===== src/rtl/cmp_operand_sequencer_pkg.sv =====
// rtl/cmp_operand_sequencer_pkg.sv - shared constants and state encoding for the comparator operand sequencer
package cmp_operand_sequencer_pkg;

    localparam int FLAGS_W = 6;
    localparam int CNT_W   = 4;

    // Comparator flag bus bit positions
    localparam int FLAG_GT = 0;
    localparam int FLAG_LT = 1;
    localparam int FLAG_GE = 2;
    localparam int FLAG_LE = 3;
    localparam int FLAG_EQ = 4;
    localparam int FLAG_NE = 5;

    typedef enum logic [1:0] {
        IDLE   = 2'd0,
        LOAD_B = 2'd1,
        EVAL   = 2'd2,
        HOLD   = 2'd3
    } seq_state_e;

endpackage


===== src/rtl/cmp_operand_sequencer_if.sv =====
// rtl/cmp_operand_sequencer_if.sv - operand stream, comparator and result bundle of the operand sequencer
interface cmp_operand_sequencer_if #(
    parameter int WIDTH = 8
);
    import cmp_operand_sequencer_pkg::*;

    logic [WIDTH-1:0]   in_data;
    logic               in_valid;
    logic               in_ready;
    logic [WIDTH-1:0]   op_a;
    logic [WIDTH-1:0]   op_b;
    logic               cmp_en;
    logic [FLAGS_W-1:0] cmp_flags;
    logic [FLAGS_W-1:0] out_flags;
    logic               out_err;
    logic               out_valid;
    logic               out_ready;

    modport master (
        input  in_data, in_valid, cmp_flags, out_ready,
        output in_ready, op_a, op_b, cmp_en, out_flags, out_err, out_valid
    );

    modport slave (
        output in_data, in_valid, cmp_flags, out_ready,
        input  in_ready, op_a, op_b, cmp_en, out_flags, out_err, out_valid
    );

endinterface


===== src/rtl/cmp_operand_sequencer_checker.sv =====
// rtl/cmp_operand_sequencer_checker.sv - combinational consistency check of a 6-bit comparator flag word
module cmp_flag_checker
    import cmp_operand_sequencer_pkg::*;
(
    input  logic [FLAGS_W-1:0] flags,
    output logic               err
);

    logic gt_bad;
    logic lt_bad;
    logic eq_bad;
    logic ne_bad;

    // gt/lt must be the exact complements of le/ge; eq/ne derive from ge and le
    assign gt_bad = flags[FLAG_GT] != ~flags[FLAG_LE];
    assign lt_bad = flags[FLAG_LT] != ~flags[FLAG_GE];
    assign eq_bad = flags[FLAG_EQ] != (flags[FLAG_GE] & flags[FLAG_LE]);
    assign ne_bad = flags[FLAG_NE] != (flags[FLAG_GE] ^ flags[FLAG_LE]);

    assign err = gt_bad | lt_bad | eq_bad | ne_bad;

endmodule


===== src/rtl/cmp_operand_sequencer.sv =====
// rtl/cmp_operand_sequencer.sv - loads A then B, enables the comparator, captures and checks its flags
module cmp_operand_sequencer
    import cmp_operand_sequencer_pkg::*;
#(
    parameter int WIDTH  = 8,
    parameter int SETTLE = 1
) (
    input  logic                    clk,
    input  logic                    rst_n,
    cmp_operand_sequencer_if.master bus
);

    localparam logic [CNT_W-1:0] SETTLE_M1 = CNT_W'(SETTLE - 1);

    seq_state_e         state_q,     state_d;
    logic [CNT_W-1:0]   cnt_q,       cnt_d;
    logic [WIDTH-1:0]   op_a_q,      op_a_d;
    logic [WIDTH-1:0]   op_b_q,      op_b_d;
    logic               cmp_en_q,    cmp_en_d;
    logic               in_ready_q,  in_ready_d;
    logic [FLAGS_W-1:0] out_flags_q, out_flags_d;
    logic               out_err_q,   out_err_d;
    logic               out_valid_q, out_valid_d;
    logic               flag_err;
    logic               in_hs;

    cmp_flag_checker u_checker (
        .flags (bus.cmp_flags),
        .err   (flag_err)
    );

    assign in_hs = bus.in_valid & in_ready_q;

    always_comb begin
        state_d     = state_q;
        cnt_d       = cnt_q;
        op_a_d      = op_a_q;
        op_b_d      = op_b_q;
        cmp_en_d    = cmp_en_q;
        out_flags_d = out_flags_q;
        out_err_d   = out_err_q;
        out_valid_d = out_valid_q;
        case (state_q)
            IDLE: begin
                if (in_hs) begin
                    op_a_d  = bus.in_data;
                    state_d = LOAD_B;
                end
            end
            LOAD_B: begin
                if (in_hs) begin
                    op_b_d   = bus.in_data;
                    cmp_en_d = 1'b1;
                    cnt_d    = SETTLE_M1;
                    state_d  = EVAL;
                end
            end
            EVAL: begin
                // Flags are captured verbatim; the checker only annotates them
                if (cnt_q == '0) begin
                    out_flags_d = bus.cmp_flags;
                    out_err_d   = flag_err;
                    out_valid_d = 1'b1;
                    cmp_en_d    = 1'b0;
                    state_d     = HOLD;
                end else begin
                    cnt_d = cnt_q - CNT_W'(1);
                end
            end
            HOLD: begin
                if (bus.out_ready) begin
                    out_valid_d = 1'b0;
                    state_d     = IDLE;
                end
            end
            default: begin
                state_d = IDLE;
            end
        endcase
        // Registered Moore decode of the next state keeps in_ready glitch-free
        in_ready_d = (state_d == IDLE) || (state_d == LOAD_B);
    end

    always_ff @(posedge clk) begin
        if (!rst_n) begin
            state_q     <= IDLE;
            cnt_q       <= '0;
            op_a_q      <= '0;
            op_b_q      <= '0;
            cmp_en_q    <= 1'b0;
            in_ready_q  <= 1'b1;
            out_flags_q <= '0;
            out_err_q   <= 1'b0;
            out_valid_q <= 1'b0;
        end else begin
            state_q     <= state_d;
            cnt_q       <= cnt_d;
            op_a_q      <= op_a_d;
            op_b_q      <= op_b_d;
            cmp_en_q    <= cmp_en_d;
            in_ready_q  <= in_ready_d;
            out_flags_q <= out_flags_d;
            out_err_q   <= out_err_d;
            out_valid_q <= out_valid_d;
        end
    end

    assign bus.in_ready  = in_ready_q;
    assign bus.op_a      = op_a_q;
    assign bus.op_b      = op_b_q;
    assign bus.cmp_en    = cmp_en_q;
    assign bus.out_flags = out_flags_q;
    assign bus.out_err   = out_err_q;
    assign bus.out_valid = out_valid_q;

endmodule


===== src/flat_wrapper.sv =====
// flat-port wrapper written by rule: the top's interface ports become plain ports
module cmp_operand_sequencer_flat import cmp_operand_sequencer_pkg::*;
#(
    parameter int WIDTH  = 8,
    parameter int SETTLE = 1
)
  (clk, rst_n, bus_in_data, bus_in_valid, bus_cmp_flags, bus_out_ready, bus_in_ready, bus_op_a, bus_op_b, bus_cmp_en, bus_out_flags, bus_out_err, bus_out_valid);
  cmp_operand_sequencer_if #(.WIDTH(WIDTH)) bus_i ();
  input  logic clk;
  input  logic rst_n;
  input wire logic [$bits(bus_i.in_data)-1:0] bus_in_data;
  input wire logic [$bits(bus_i.in_valid)-1:0] bus_in_valid;
  input wire logic [$bits(bus_i.cmp_flags)-1:0] bus_cmp_flags;
  input wire logic [$bits(bus_i.out_ready)-1:0] bus_out_ready;
  output wire logic [$bits(bus_i.in_ready)-1:0] bus_in_ready;
  output wire logic [$bits(bus_i.op_a)-1:0] bus_op_a;
  output wire logic [$bits(bus_i.op_b)-1:0] bus_op_b;
  output wire logic [$bits(bus_i.cmp_en)-1:0] bus_cmp_en;
  output wire logic [$bits(bus_i.out_flags)-1:0] bus_out_flags;
  output wire logic [$bits(bus_i.out_err)-1:0] bus_out_err;
  output wire logic [$bits(bus_i.out_valid)-1:0] bus_out_valid;
  assign bus_i.in_data = bus_in_data;
  assign bus_i.in_valid = bus_in_valid;
  assign bus_i.cmp_flags = bus_cmp_flags;
  assign bus_i.out_ready = bus_out_ready;
  assign bus_in_ready = bus_i.in_ready;
  assign bus_op_a = bus_i.op_a;
  assign bus_op_b = bus_i.op_b;
  assign bus_cmp_en = bus_i.cmp_en;
  assign bus_out_flags = bus_i.out_flags;
  assign bus_out_err = bus_i.out_err;
  assign bus_out_valid = bus_i.out_valid;
  cmp_operand_sequencer #(.WIDTH(WIDTH), .SETTLE(SETTLE)) u_core (.clk(clk), .rst_n(rst_n), .bus(bus_i));
endmodule

===== config.mk =====
export PLATFORM = ihp-sg13g2
export DESIGN_NAME = cmp_operand_sequencer_flat
export DESIGN_NICKNAME = d
export VERILOG_FILES = /design/src/rtl/cmp_operand_sequencer_pkg.sv /design/src/rtl/cmp_operand_sequencer_if.sv /design/src/rtl/cmp_operand_sequencer_checker.sv /design/src/rtl/cmp_operand_sequencer.sv /design/src/flat_wrapper.sv
export SDC_FILE = /design/constraint.sdc
export NUM_CORES = 1
export LEC_CHECK = 0
export BUFFER_PORTS_ARGS = -buffer_cell sg13g2_buf_2
export CAP_MARGIN = 20
export CORE_MARGIN = 22
export CORE_UTILIZATION = 41
export DETAILED_ROUTE_END_ITERATION = 6
export HOLD_SLACK_MARGIN = 0.1
export PLACE_DENSITY = 0.71
export SLEW_MARGIN = 20
export SYNTH_ARGS = -nofsm -noshare
export SYNTH_HDL_FRONTEND = slang
export SYNTH_SLANG_ARGS = --single-unit

===== constraint.sdc =====
create_clock -name clk -period 2.1 [get_ports clk]
set_clock_uncertainty 0.15 [all_clocks]
set_input_delay 0.315 -clock clk [delete_from_list [all_inputs] [get_ports clk]]
set_output_delay 0.315 -clock clk [all_outputs]
set_load 0.1 [all_outputs]

==> results.rst, run 1 <==
.. list-table::
   :header-rows: 1

   * - Metric
     - Value
   * - Result of the run
     - finished, final reports clean
   * - Clock input transition at the sequential cells of the worst setup and hold paths
     - 0.04 ns
   * - Combinational family with the most area after synthesis
     - simple AND/OR/NAND/NOR gates
   * - H-tree depth
     - 3
   * - Setup fix buffers added after clock tree synthesis
     - 0
   * - Depth of the worst register-to-register path
     - 6
   * - Area used by multi-input combinational logic
     - a little under 0.001 mm^2
   * - Launch instance of the worst min-delay path
     - bus_in_data[1]
   * - Synthesized instance count
     - 157
   * - Per-instance average area after synthesis
     - 16.8 um^2
   * - Number of clock sinks
     - 32
   * - Number of buffers inserted by port buffering
     - 43
   * - Sequential area share after synthesis
     - 59.3%
   * - Clock latency at the later pin of the worst-skew pair
     - about 0.22 ns
   * - Number of iterations in the first detailed-routing pass
     - 4
   * - Compound-Gate Fraction of Synth Area
     - 18.0%
   * - Maximum capacitance violations
     - 0
   * - Number of antenna violations at the first check in global routing
     - 0
   * - Count of antenna-violating nets left after detailed routing
     - 0
   * - Reg-to-reg endpoint
     - u_core.cnt_q[1]
   * - Sequential cell area in the final layout
     - 0.00157 mm^2
   * - DRC violation total after the first TritonRoute iteration
     - 54
   * - Filler cell count
     - about 370
   * - Pins over their fanout limit
     - 0
   * - CTS Hold Buffers Added
     - 0
   * - R2r startpoint
     - u_core.state_q[1]
   * - Areal power density over the cells
     - around 410 mW/mm^2
   * - All-Layer GR Usage
     - between 5 and 6%
   * - Routed vias
     - 1,292
   * - Number of design rule violations left after detail routing
     - 0
   * - Placed standard-cell area
     - 0.00330 mm^2
   * - Share of synthesized area spent on multiplexers
     - 0%
   * - Minimum period implied by the final worst setup slack
     - 1.40 ns
   * - Type of the most critical hold path
     - in2reg
   * - Worst min-delay path endpoint
     - u_core.bus.op_b[1]
   * - Die outline height
     - 124 um
   * - I/O pin count
     - 44
   * - Area fraction in and, or, nand and nor cells after synthesis
     - between 10% and 20%
   * - Worst slew margin
     - 89.8%
   * - Die span in x
     - between 100 and 150 um
   * - Critical Path RT
     - roughly 2.1 ns
   * - Post-synthesis instance area
     - 0.00265 mm^2
   * - CTS Buf Count
     - 9
   * - Category of the worst setup path capture point
     - register
   * - Setup slack on the worst flop-to-flop path
     - 0.70 ns
   * - Floorplan Core Area
     - 0.00636 mm^2
   * - Routed WL
     - roughly 5500 um
   * - Peak supply drop
     - approximately 6100 uV
   * - DP Wirelength
     - between 4000 and 5000 um
   * - Crit path DAT
     - 1.35 ns
   * - Unrepaired setup endpoints after global routing
     - no
   * - Count of final max-slew check failures
     - 0
   * - Resize count post-CTS
     - 0
   * - Cell depth of the worst min-delay path
     - 3
   * - Post-layout nets
     - between 200 and 300
   * - Global-route wire length before repair
     - 8530 um
   * - Overall power
     - 1.42 mW
   * - Leakage power of the design
     - between 150 and 200 nW
   * - Area of the die
     - 0.0155 mm^2
   * - Critical setup path kind
     - reg2reg
   * - Per-cell routed wire length
     - 22.3 um
   * - Worst-case setup slack after placement
     - 0.559 ns
   * - Fin area
     - 0.00343 mm^2
   * - Startpoint types
     - register
   * - Well-Tap Cells
     - 0
   * - Row Count
     - 21
   * - Last weighted congestion value of the routability-driven placer
     - 0.523
   * - Commonest non-fill, non-tap cell in the layout
     - buf_2
   * - Fraction of the cycle the final worst path needs
     - between 60% and 70%
   * - Share of the synthesized netlist area taken by xor and xnor gates
     - 0%
   * - Synthesis-stage register bit count
     - 32
   * - Highest fanout seen on the critical path
     - 8
   * - Area added between synthesis and finish
     - 29.7%
   * - Highest-count cells in the layout ignoring fill and taps
     - 43 x buf_2, 32 x dfrbpq_1, 32 x tiehi, 30 x a21oi_1, 25 x nand2_1
   * - Via count normalized by instance count
     - 5.25
   * - Clock tree from TritonCTS
     - done
   * - Placed cell count
     - approximately 240
   * - PnR worst setup slack
     - 0.702 ns
   * - Transition at the pin with the smallest max-transition slack
     - ~0.26 ns
   * - Total negative slack for setup checks
     - 0 ns
   * - Final cell count without fillers
     - about 250
   * - Number of buffers between clock root and the deepest sink
     - 2
   * - Clock tree root driver cell
     - buf_4
   * - Number of antenna cells inserted
     - 0
   * - Final setup violation count
     - 0
   * - Congestion Overflow GR
     - 0
   * - Total number of yosys warnings
     - 1
   * - FMAX
     - slightly above 0.7 GHz
   * - Share of post-route cells with drive strength above 1
     - 23.6%
   * - Maximum number of pins on one net before global-route repair
     - 9
   * - Number of library cell types mapped by synthesis
     - 20
   * - Effective utilization at floorplan
     - 41.6%
   * - Via count of the first global-routing pass
     - ~1,400
   * - Final hold violation count
     - 0
[sequential cells by signal, summed over array words and instances, names as in the netlist]
signal	cells
u_core.bus.cmp_en	1
u_core.bus.in_ready	1
u_core.bus.op_a	8
u_core.bus.op_b	8
u_core.bus.out_err	1
u_core.bus.out_flags	6
u_core.bus.out_valid	1
u_core.cnt_q	4
u_core.state_q	2
[layout make-up]
class                      count  area share [%]
clock buffer                   9            3.81
inverter                       6           0.952
multi-input combinational    111            28.7
sequential                    32            45.7
tie                           32            6.77
timing repair buffer          56            14.1
[Yosys cell counts]
library cell  instances  area, um^2
inv_1                 6        32.7
nor3_1                1        9.07
tiehi                 1        7.26
dfrbpq_1             32        1570
or3_1                 1        12.7
nand4_1               1        10.9
a21oi_1              30         272
a22oi_1               2        21.7
nand3b_1              2        25.4
nor2_2                3        32.7
buf_2                 2        18.1
nor2_1                8        58.1
nand3_1              10        90.7
nand2b_2              1        14.5
nand2_1              25         181
nor3_2                1        16.3
nand2_2               1        10.9
o21ai_1              20         181
buf_1                 5        36.3
nor2b_1               5        45.4
[worst max-delay path, stage by stage (launching register included)]
cell	delay, ns
dfrbpq_1	0.21
nand3b_1	0.27
nor2_2	0.23
buf_1	0.20
nor2_1	0.08
a22oi_1	0.10
nor2_1	0.05
[metrics by stage]
stage / hold slack, ns / utilization (%)
final: 0.121 / 53.9
after global routing: 0.107 / 53.9
after CTS: 0.116 / 53.9
after detailed placement: 0.143 / 51.9
after global placement: 0.138 / 51.9
after floorplan: 0.125 / -
[cells by family (layout without fill, tap and decap cells)]
group / Yosys count / in the layout
compound gates: 52 / 52
other cells: 1 / 32
flops: 32 / 32
buf+inv: 13 / 71
simple gates: 59 / 59
[where the power goes]
group | switching (mW) | internal, mW
sequential | 0.0140 | 0.871
clock | 0.135 | 0.156
combinational | 0.188 | 0.0547
total | 0.337 | 1.08
[worst max path at each step]
stage                                     to  cells past startpoint  slack (ns)           startpoint
after floorplan           u_core.bus.op_b[5]                      6        0.75  u_core.bus.in_ready
after global placement       u_core.cnt_q[1]                      7        0.66         bus_in_valid
after detailed placement     u_core.cnt_q[1]                      7        0.56         bus_in_valid
after CTS                    u_core.cnt_q[1]                      6        0.68    u_core.state_q[1]
after global routing         u_core.cnt_q[1]                      6        0.60    u_core.state_q[1]
final                        u_core.cnt_q[1]                      6        0.70    u_core.state_q[1]
[metal layers]
| metal | GRT usage (%) | routed length (um) | up-vias | part of all wire (%) |
|---|---|---|---|---|
| Metal1 | - | - | 714 | - |
| Metal2 | 12.6 | 2910 | 568 | 53 |
| Metal3 | 8.31 | 2510 | 10 | 46 |
| Metal4 | 0 | 72 | 0 | 1.3 |
| Metal5 | 0 | 0 | - | 0 |
No activity file was read; power rests on OpenSTA's default activity.
==> inputs of run 2 (changes only) <==
--- a/config.mk
+++ b/config.mk
@@ -5,13 +5,14 @@
 export SDC_FILE = /design/constraint.sdc
 export NUM_CORES = 1
 export LEC_CHECK = 0
+export ABC_AREA = 1
 export BUFFER_PORTS_ARGS = -buffer_cell sg13g2_buf_2
 export CAP_MARGIN = 20
 export CORE_MARGIN = 22
 export CORE_UTILIZATION = 41
 export DETAILED_ROUTE_END_ITERATION = 6
 export HOLD_SLACK_MARGIN = 0.1
-export PLACE_DENSITY = 0.71
+export PLACE_DENSITY = 0.73
 export SLEW_MARGIN = 20
 export SYNTH_ARGS = -nofsm -noshare
 export SYNTH_HDL_FRONTEND = slang
==> constraint.sdc (replaced) <==
create_clock -name clk -period 1.2 [get_ports clk]
set_clock_uncertainty 0.15 [all_clocks]
set_input_delay 0.18 -clock clk [delete_from_list [all_inputs] [get_ports clk]]
set_output_delay 0.18 -clock clk [all_outputs]
set_load 0.1 [all_outputs]
==> run 2 against run 1 <==
Net effect:
- hold slack worse by 0.011 ns
- via count is 2.8% higher
- non-clock buffer count is 16 higher
==> results.rst, run 2 <==
.. list-table::
   :header-rows: 1

   * - Metric
     - Value
   * - Result of the run
     - finished, final reports clean (unchanged)
   * - Worst slew margin
     - 91.0% (was 89.8%)
   * - Number of antenna cells inserted
     - 0 (unchanged)
   * - Global-route wire length before repair
     - 8380 um (was 8530 um)
   * - Synthesis-stage register bit count
     - 32 (unchanged)
   * - Number of buffers between clock root and the deepest sink
     - 2 (unchanged)
   * - Startpoint types
     - register (unchanged)
   * - Transition at the pin with the smallest max-transition slack
     - 0.226 ns (was 0.256 ns)
   * - Final setup violation count
     - 0 (unchanged)
   * - Maximum number of pins on one net before global-route repair
     - 9 (unchanged)
   * - Area added between synthesis and finish
     - 41.1% (was 29.7%)
   * - DRC violation total after the first TritonRoute iteration
     - 40 (was 54)
   * - Highest-count cells in the layout ignoring fill and taps
     - 46 x buf_2, 32 x tiehi, 31 x dfrbpq_1, 28 x inv_1, 20 x nand2_1 (was 43 x buf_2, 32 x dfrbpq_1, 32 x tiehi, 30 x a21oi_1, 25 x nand2_1)
   * - I/O pin count
     - 44 (unchanged)
   * - Most common cell in the netlist
     - dfrbpq_1 (unchanged)
   * - Placed standard-cell area
     - 0.00341 mm^2 (was 0.00330 mm^2)
   * - H-tree depth
     - 3 (unchanged)
   * - Total number of yosys warnings
     - 1 (unchanged)
   * - Crit path DAT
     - 1.04 ns (was 1.35 ns)
   * - Area share of the largest cell type after synthesis
     - 57.3% (was 59.3%)
   * - Clock latency at the later pin of the worst-skew pair
     - 0.21 ns (was 0.22 ns)
   * - Highest fanout seen on the critical path
     - 6 (was 8)
   * - Row Count
     - 21 (unchanged)
   * - Count of final max-slew check failures
     - 0 (unchanged)
   * - Count of antenna-violating nets left after detailed routing
     - 0 (unchanged)
   * - Unrepaired setup endpoints after global routing
     - yes (was no)
   * - Number of clock sinks
     - 32 (unchanged)
   * - Via count of the first global-routing pass
     - 1,387 (was 1,359)
   * - Cell taking the most area after synthesis
     - dfrbpq_1 (unchanged)
   * - Routed wl Metal4
     - 61 um (was 72 um)
   * - Number of library cell types mapped by synthesis
     - 22 (was 20)
   * - Die outline height
     - 126 um (was 124 um)
   * - CTS Buf Count
     - 9 (unchanged)
   * - Number of design rule violations left after detail routing
     - 0 (unchanged)
   * - Leakage power of the design
     - 185 nW (was 197 nW)
   * - Setup fix buffers added after clock tree synthesis
     - 0 (unchanged)
   * - Number of antenna violations at the first check in global routing
     - 0 (unchanged)
   * - Final Hold Slack
     - 0.110 ns (was 0.121 ns)
   * - Synthesized instance count
     - 173 (was 157)
   * - FMAX
     - 0.903 GHz (was 0.715 GHz)
   * - Last weighted congestion value of the routability-driven placer
     - 0.491 (was 0.523)
   * - Peak supply drop
     - 5350 uV (was 6090 uV)
   * - Areal power density over the cells
     - 739 mW/mm^2 (was 413 mW/mm^2)
   * - Commonest non-fill, non-tap cell in the layout
     - buf_2 (unchanged)
   * - Congestion Overflow GR
     - 0 (unchanged)
   * - Post-synthesis instance area
     - 0.00274 mm^2 (was 0.00265 mm^2)
   * - WL Metal3
     - 1970 um (was 2510 um)
   * - Critical setup path kind
     - reg2reg (unchanged)
   * - Fin area
     - 0.00386 mm^2 (was 0.00343 mm^2)
   * - Critical Path RT
     - 1.13 ns (was 2.06 ns)
   * - Per-instance average area after synthesis
     - 15.8 um^2 (was 16.8 um^2)
   * - Clock tree from TritonCTS
     - done (unchanged)
   * - Post-layout nets
     - 301 (was 266)
   * - Maximum capacitance violations
     - 0 (unchanged)
   * - Per-cell routed wire length
     - 19.0 um (was 22.3 um)
   * - Effective utilization at floorplan
     - 42.3% (was 41.6%)
   * - DP Wirelength
     - 4090 um (was 4450 um)
   * - Die span in x
     - 126 um (was 124 um)
   * - Number of buffers inserted by port buffering
     - 43 (unchanged)
   * - Via count normalized by instance count
     - 4.61 (was 5.25)
   * - Placed cell count
     - 256 (was 237)
   * - Number of iterations in the first detailed-routing pass
     - 4 (unchanged)
   * - Wl on Metal2
     - 3450 um (was 2910 um)
   * - Clock tree root driver cell
     - buf_4 (unchanged)
   * - Synth area leaders
     - dfrbpq_1 57%, a21oi_1 6.3%, o21ai_1 6.3%, inv_1 5.6%, nand2_1 5.6% (was dfrbpq_1 59%, a21oi_1 10%, nand2_1 6.9%, o21ai_1 6.9%, nand3_1 3.4%)
   * - Area of the die
     - 0.0158 mm^2 (was 0.0155 mm^2)
   * - Most frequent cells after synthesis
     - 32 x dfrbpq_1, 28 x inv_1, 21 x nand2_1 (was 32 x dfrbpq_1, 30 x a21oi_1, 25 x nand2_1)
   * - Share of post-route cells with drive strength above 1
     - 23.3% (was 23.6%)
   * - Sequential area share after synthesis
     - 57.3% (was 59.3%)
   * - Final cell count without fillers
     - 288 (was 246)
   * - Routed vias
     - 1,328 (was 1,292)
   * - Predominant post-synthesis flop cell
     - dfrbpq_1 (unchanged)
   * - Fraction of the cycle the final worst path needs
     - 92.3% (was 66.6%)
   * - Category of the worst setup path capture point
     - register (unchanged)
   * - Floorplan Core Area
     - 0.00648 mm^2 (was 0.00636 mm^2)
   * - Clock input transition at the sequential cells of the worst setup and hold paths
     - 0.04 ns (about the same)
   * - Well-Tap Cells
     - 0 (unchanged)
   * - Final hold violation count
     - 0 (unchanged)
   * - All-Layer GR Usage
     - 4.96% (was 5.10%)
   * - Minimum period implied by the final worst setup slack
     - 1.11 ns (was 1.40 ns)
   * - Type of the most critical hold path
     - in2reg (unchanged)
   * - Pins over their fanout limit
     - 0 (unchanged)
   * - Routed WL
     - 5480 um (was 5490 um)
[run 2: changes by cell type after synthesis, sizes merged, moves of 3 or more]
cell	delta
nor3	+5
nand2	-3
inv	+24
nor2	+9
buf	-3
a21oi	-10
[run 2: cells by family after synthesis]
kind of cell	count (synthesis)	share of synthesized area, %
xor+xnor	4	2.12
simple gates	63	18.9
compound gates	39	13.1
other cells	1	0.265
flops	32	57.3
buf+inv	34	8.35
[run 2: what timing repair did]
item / in CTS / in global routing
hold buffers: 16 / 0
resized for setup: 0 / 2
endpoints found under the hold margin: 26 / 0
endpoints found under the setup margin: 0 / 5
[run 2: routing by layer]
layer	vias up	global-route usage [%]	share of wire, %
Metal5	-	0	0
Metal4	0	0	1.1
Metal1	769	-	-
Metal3	14	6.67	36
Metal2	545	14.2	63
[run 2: final cells by class]
cell class | instances | area, um^2
fillers | 359 | 2610
repair buffers | 72 | 767
inverters | 30 | 174
clock buffers | 16 | 181
tie cells | 32 | 232
flip-flops and latches | 32 | 1570
multi-input cells | 106 | 938
[run 2: power breakdown]
| group | total (mW) | internal [mW] | switching [mW] |
|---|---|---|---|
| clock | 0.592 | 0.339 | 0.252 |
| combinational | 0.647 | 0.175 | 0.472 |
| sequential | 1.62 | 1.58 | 0.0386 |
| total | 2.86 | 2.09 | 0.763 |
[run 2: critical path, cell delays in order, from the launching register on]
cell      delay [ns]
dfrbpq_1        0.20
nor2_2          0.10
nand3_1         0.13
nor2_2          0.13
buf_2           0.14
nor2_1          0.04
nor3_1          0.09
[run 2: metrics by stage]
stage	setup slack, ns	utilization, %	setup TNS, ns	total power, mW
2_1_floorplan	-0.0194	-	-0.0194	2.10
3_3_place_gp	0.117	52.7	0	2.24
3_5_place_dp	0.0682	52.7	0	2.24
4_1_cts	0.0526	59.6	0	2.87
5_1_grt	-0.00113	59.6	-0.00113	2.97
6_report	0.0925	59.6	0	2.86
[run 2: worst paths after layout]
path / start / to / slack (ns) / cells past startpoint
max: u_core.cnt_q[1] / u_core.bus.out_flags[3] / 0.09 / 6
min: bus_in_valid / u_core.state_q[1] / 0.11 / 5
max reg2reg: u_core.cnt_q[1] / u_core.bus.out_flags[3] / 0.09 / 6
min reg2reg: u_core.bus.op_a[3] / u_core.bus.op_a[3] / 0.14 / 2
==> inputs of run 3 (changes only) <==
==> constraint.sdc (replaced) <==
create_clock -name clk -period 1.2 [get_ports clk]
set_clock_uncertainty 0.15 [all_clocks]
set_input_delay 0.06 -clock clk [delete_from_list [all_inputs] [get_ports clk]]
set_output_delay 0.06 -clock clk [all_outputs]
set_load 0.1 [all_outputs]
==> run 3 against run 2 <==
Net effect:
- sequential cell count is the same
- clock power grew 2%
- wire length increased by 4.8%
- hold slack better by 0.026 ns
- largest power group unchanged
- largest cell class unchanged
- cell count grew 2.1%
- sequential share of layout area down 0.96 points
- critical endpoint is now u_core.bus.out_flags[2]
- highest routed layer unchanged
==> results.rst, run 3 (synthesis gave the netlist of run 2 again) <==
.. list-table::
   :header-rows: 1

   * - Metric
     - Value
   * - Result of the run
     - finished, final reports clean (unchanged)
   * - Number of antenna violations at the first check in global routing
     - 0 (unchanged)
   * - Well-Tap Cells
     - 0 (unchanged)
   * - Startpoint types
     - register (unchanged)
   * - Number of antenna cells inserted
     - 0 (unchanged)
   * - DRC violation total after the first TritonRoute iteration
     - 103 (was 40)
   * - Per-cell routed wire length
     - 19.5 um (was 19.0 um)
   * - Congestion Overflow GR
     - 0 (unchanged)
   * - Critical Path RT
     - 1.15 ns (was 1.13 ns)
   * - Slowest stage cell on the critical path
     - dfrbpq_2 (was dfrbpq_1)
   * - Placed cell count
     - 254 (was 256)
   * - Leakage power of the design
     - 179 nW (was 185 nW)
   * - Row Count
     - 21 (unchanged)
   * - Number of iterations in the first detailed-routing pass
     - 4 (unchanged)
   * - Maximum number of pins on one net before global-route repair
     - 9 (unchanged)
   * - Cell occurring most often along the worst timing path
     - nor2_2 (unchanged)
   * - Routed WL
     - 5740 um (was 5480 um)
   * - Area of the die
     - 0.0158 mm^2 (unchanged)
   * - Clock tree from TritonCTS
     - done (unchanged)
   * - Global-route track usage on Metal4
     - 0% (unchanged)
   * - Last weighted congestion value of the routability-driven placer
     - 0.491 (about the same)
   * - Global routing Metal2 resource utilization
     - 15.1% (was 14.2%)
   * - Via count normalized by instance count
     - 4.73 (was 4.61)
   * - H-tree depth
     - 3 (unchanged)
   * - DP Wirelength
     - 4210 um (was 4090 um)
   * - Global-route wire length before repair
     - 8790 um (was 8380 um)
   * - Peak supply drop
     - 4540 uV (was 5350 uV)
   * - Number of design rule violations left after detail routing
     - 0 (unchanged)
   * - I/O pin count
     - 44 (unchanged)
   * - Post-layout nets
     - 307 (was 301)
   * - Maximum capacitance violations
     - 0 (unchanged)
   * - Clock input transition at the sequential cells of the worst setup and hold paths
     - 0.04 ns (about the same)
   * - CTS Buf Count
     - 9 (unchanged)
   * - Floorplan Core Area
     - 0.00648 mm^2 (unchanged)
   * - Pins over their fanout limit
     - 0 (unchanged)
   * - Worst-case setup slack after placement
     - 0.0271 ns (was 0.0682 ns)
   * - Crit path DAT
     - 1.11 ns (was 1.04 ns)
   * - Effective utilization at floorplan
     - 42.3% (unchanged)
   * - Clock latency at the later pin of the worst-skew pair
     - 0.22 ns (was 0.21 ns)
   * - Number of clock sinks
     - 32 (unchanged)
   * - FMAX
     - 0.863 GHz (was 0.903 GHz)
   * - Cell breakdown of the critical path
     - nor2_2 > nand3_1 > nor2_2 > inv_4 > buf_1 > nor2_1 > nor3_1 (was nor2_2 > nand3_1 > nor2_2 > buf_2 > nor2_1 > nor3_1)
   * - Clock tree root driver cell
     - buf_4 (unchanged)
   * - PnR worst setup slack
     - 0.0410 ns (was 0.0925 ns)
   * - Die span in x
     - 126 um (unchanged)
   * - Share of post-route cells with drive strength above 1
     - 23.1% (was 23.3%)
   * - Number of buffers between clock root and the deepest sink
     - 2 (unchanged)
   * - CP max stage delay
     - 0.20 ns (about the same)
   * - Count of antenna-violating nets left after detailed routing
     - 0 (unchanged)
   * - Routed vias
     - 1,391 (was 1,328)
   * - Critical setup path kind
     - reg2reg (unchanged)
   * - Count of final max-slew check failures
     - 0 (unchanged)
   * - Area added between synthesis and finish
     - 44.7% (was 41.1%)
   * - Highest fanout seen on the critical path
     - 7 (was 6)
   * - Fraction of the cycle the final worst path needs
     - 96.6% (was 92.3%)
   * - Via count of the first global-routing pass
     - 1,424 (was 1,387)
   * - Final cell count without fillers
     - 294 (was 288)
   * - Category of the worst setup path capture point
     - register (unchanged)
   * - Transition at the pin with the smallest max-transition slack
     - 0.225 ns (was 0.226 ns)
   * - Final setup violation count
     - 0 (unchanged)
   * - Worst slew margin
     - 91.0% (about the same)
   * - Final hold violation count
     - 0 (unchanged)
   * - Highest-count cells in the layout ignoring fill and taps
     - 43 x buf_2, 32 x tiehi, 30 x dfrbpq_1, 28 x inv_1 (was 46 x buf_2, 32 x tiehi, 31 x dfrbpq_1, 28 x inv_1, 20 x nand2_1)
   * - All-Layer GR Usage
     - 5.16% (was 4.96%)
   * - Top Usage Layer GRT
     - Metal2 (unchanged)
   * - Number of buffers inserted by port buffering
     - 43 (unchanged)
   * - Die outline height
     - 126 um (unchanged)
   * - Type of the most critical hold path
     - reg2reg (was in2reg)
   * - Global routing usage on Metal3
     - 6.64% (was 6.67%)
   * - Areal power density over the cells
     - 731 mW/mm^2 (was 739 mW/mm^2)
   * - Commonest non-fill, non-tap cell in the layout
     - buf_2 (unchanged)
   * - Minimum period implied by the final worst setup slack
     - 1.16 ns (was 1.11 ns)
run 3: area by class of cell:
type                       instances  area [um^2]
inverter                          30          174
multi-input combinational        106          938
clock buffer                      16          181
fill                             360         2520
sequential                        32         1570
tie                               32          232
timing repair buffer              78          864
run 3: stage by stage:
step / util [%] / hold slack [ns] / area, um^2 / setup TNS [ns] / total power, mW
floorplan: - / 0.00244 / 2960 / -0.0194 / 2.10
global placement: 52.7 / 0.0883 / 3410 / 0 / 2.24
detailed placement: 52.7 / 0.0920 / 3410 / 0 / 2.25
CTS: 59.5 / -0.00189 / 3860 / 0 / 2.88
global route: 61.1 / 0.153 / 3960 / -0.119 / 3.01
finish: 61.1 / 0.136 / 3960 / 0 / 2.90
run 3: power by group:
part,internal [mW],switching (mW)
Clock,0.339,0.263
Combinational,0.196,0.482
Sequential,1.58,0.0372
run 3: routing by layer:
layer | part of all wire (%) | wire length (um)
Metal2 | 61 | 3520
Metal4 | 3.0 | 170
Metal5 | 0 | 0
Metal3 | 36 | 2050
run 3: final timing paths:
check / startpoint / end / slack, ns / depth (start not counted)
setup / recovery: u_core.cnt_q[1] / u_core.bus.out_flags[2] / 0.04 / 7
hold reg to reg: u_core.bus.op_a[6] / u_core.bus.op_a[6] / 0.14 / 2
setup reg to reg: u_core.cnt_q[1] / u_core.bus.out_flags[2] / 0.04 / 7
hold / removal: u_core.bus.op_a[6] / u_core.bus.op_a[6] / 0.14 / 2
run 3: timing repair:
| item | 4_1_cts | 5_1_grt |
|---|---|---|
| endpoints found under the hold margin | 32 | 5 |
| hold buffers | 16 | 1 |
| setup endpoints to repair | 0 | 15 |
| resized for setup | 0 | 4 |
| setup buffers | 0 | 7 |
run 3: worst max-delay path: cells and delay by family (launching register included):
family | cells | cell delay [ns]
flops | 1 | 0.20
simple gates | 5 | 0.51
buf+inv | 2 | 0.18
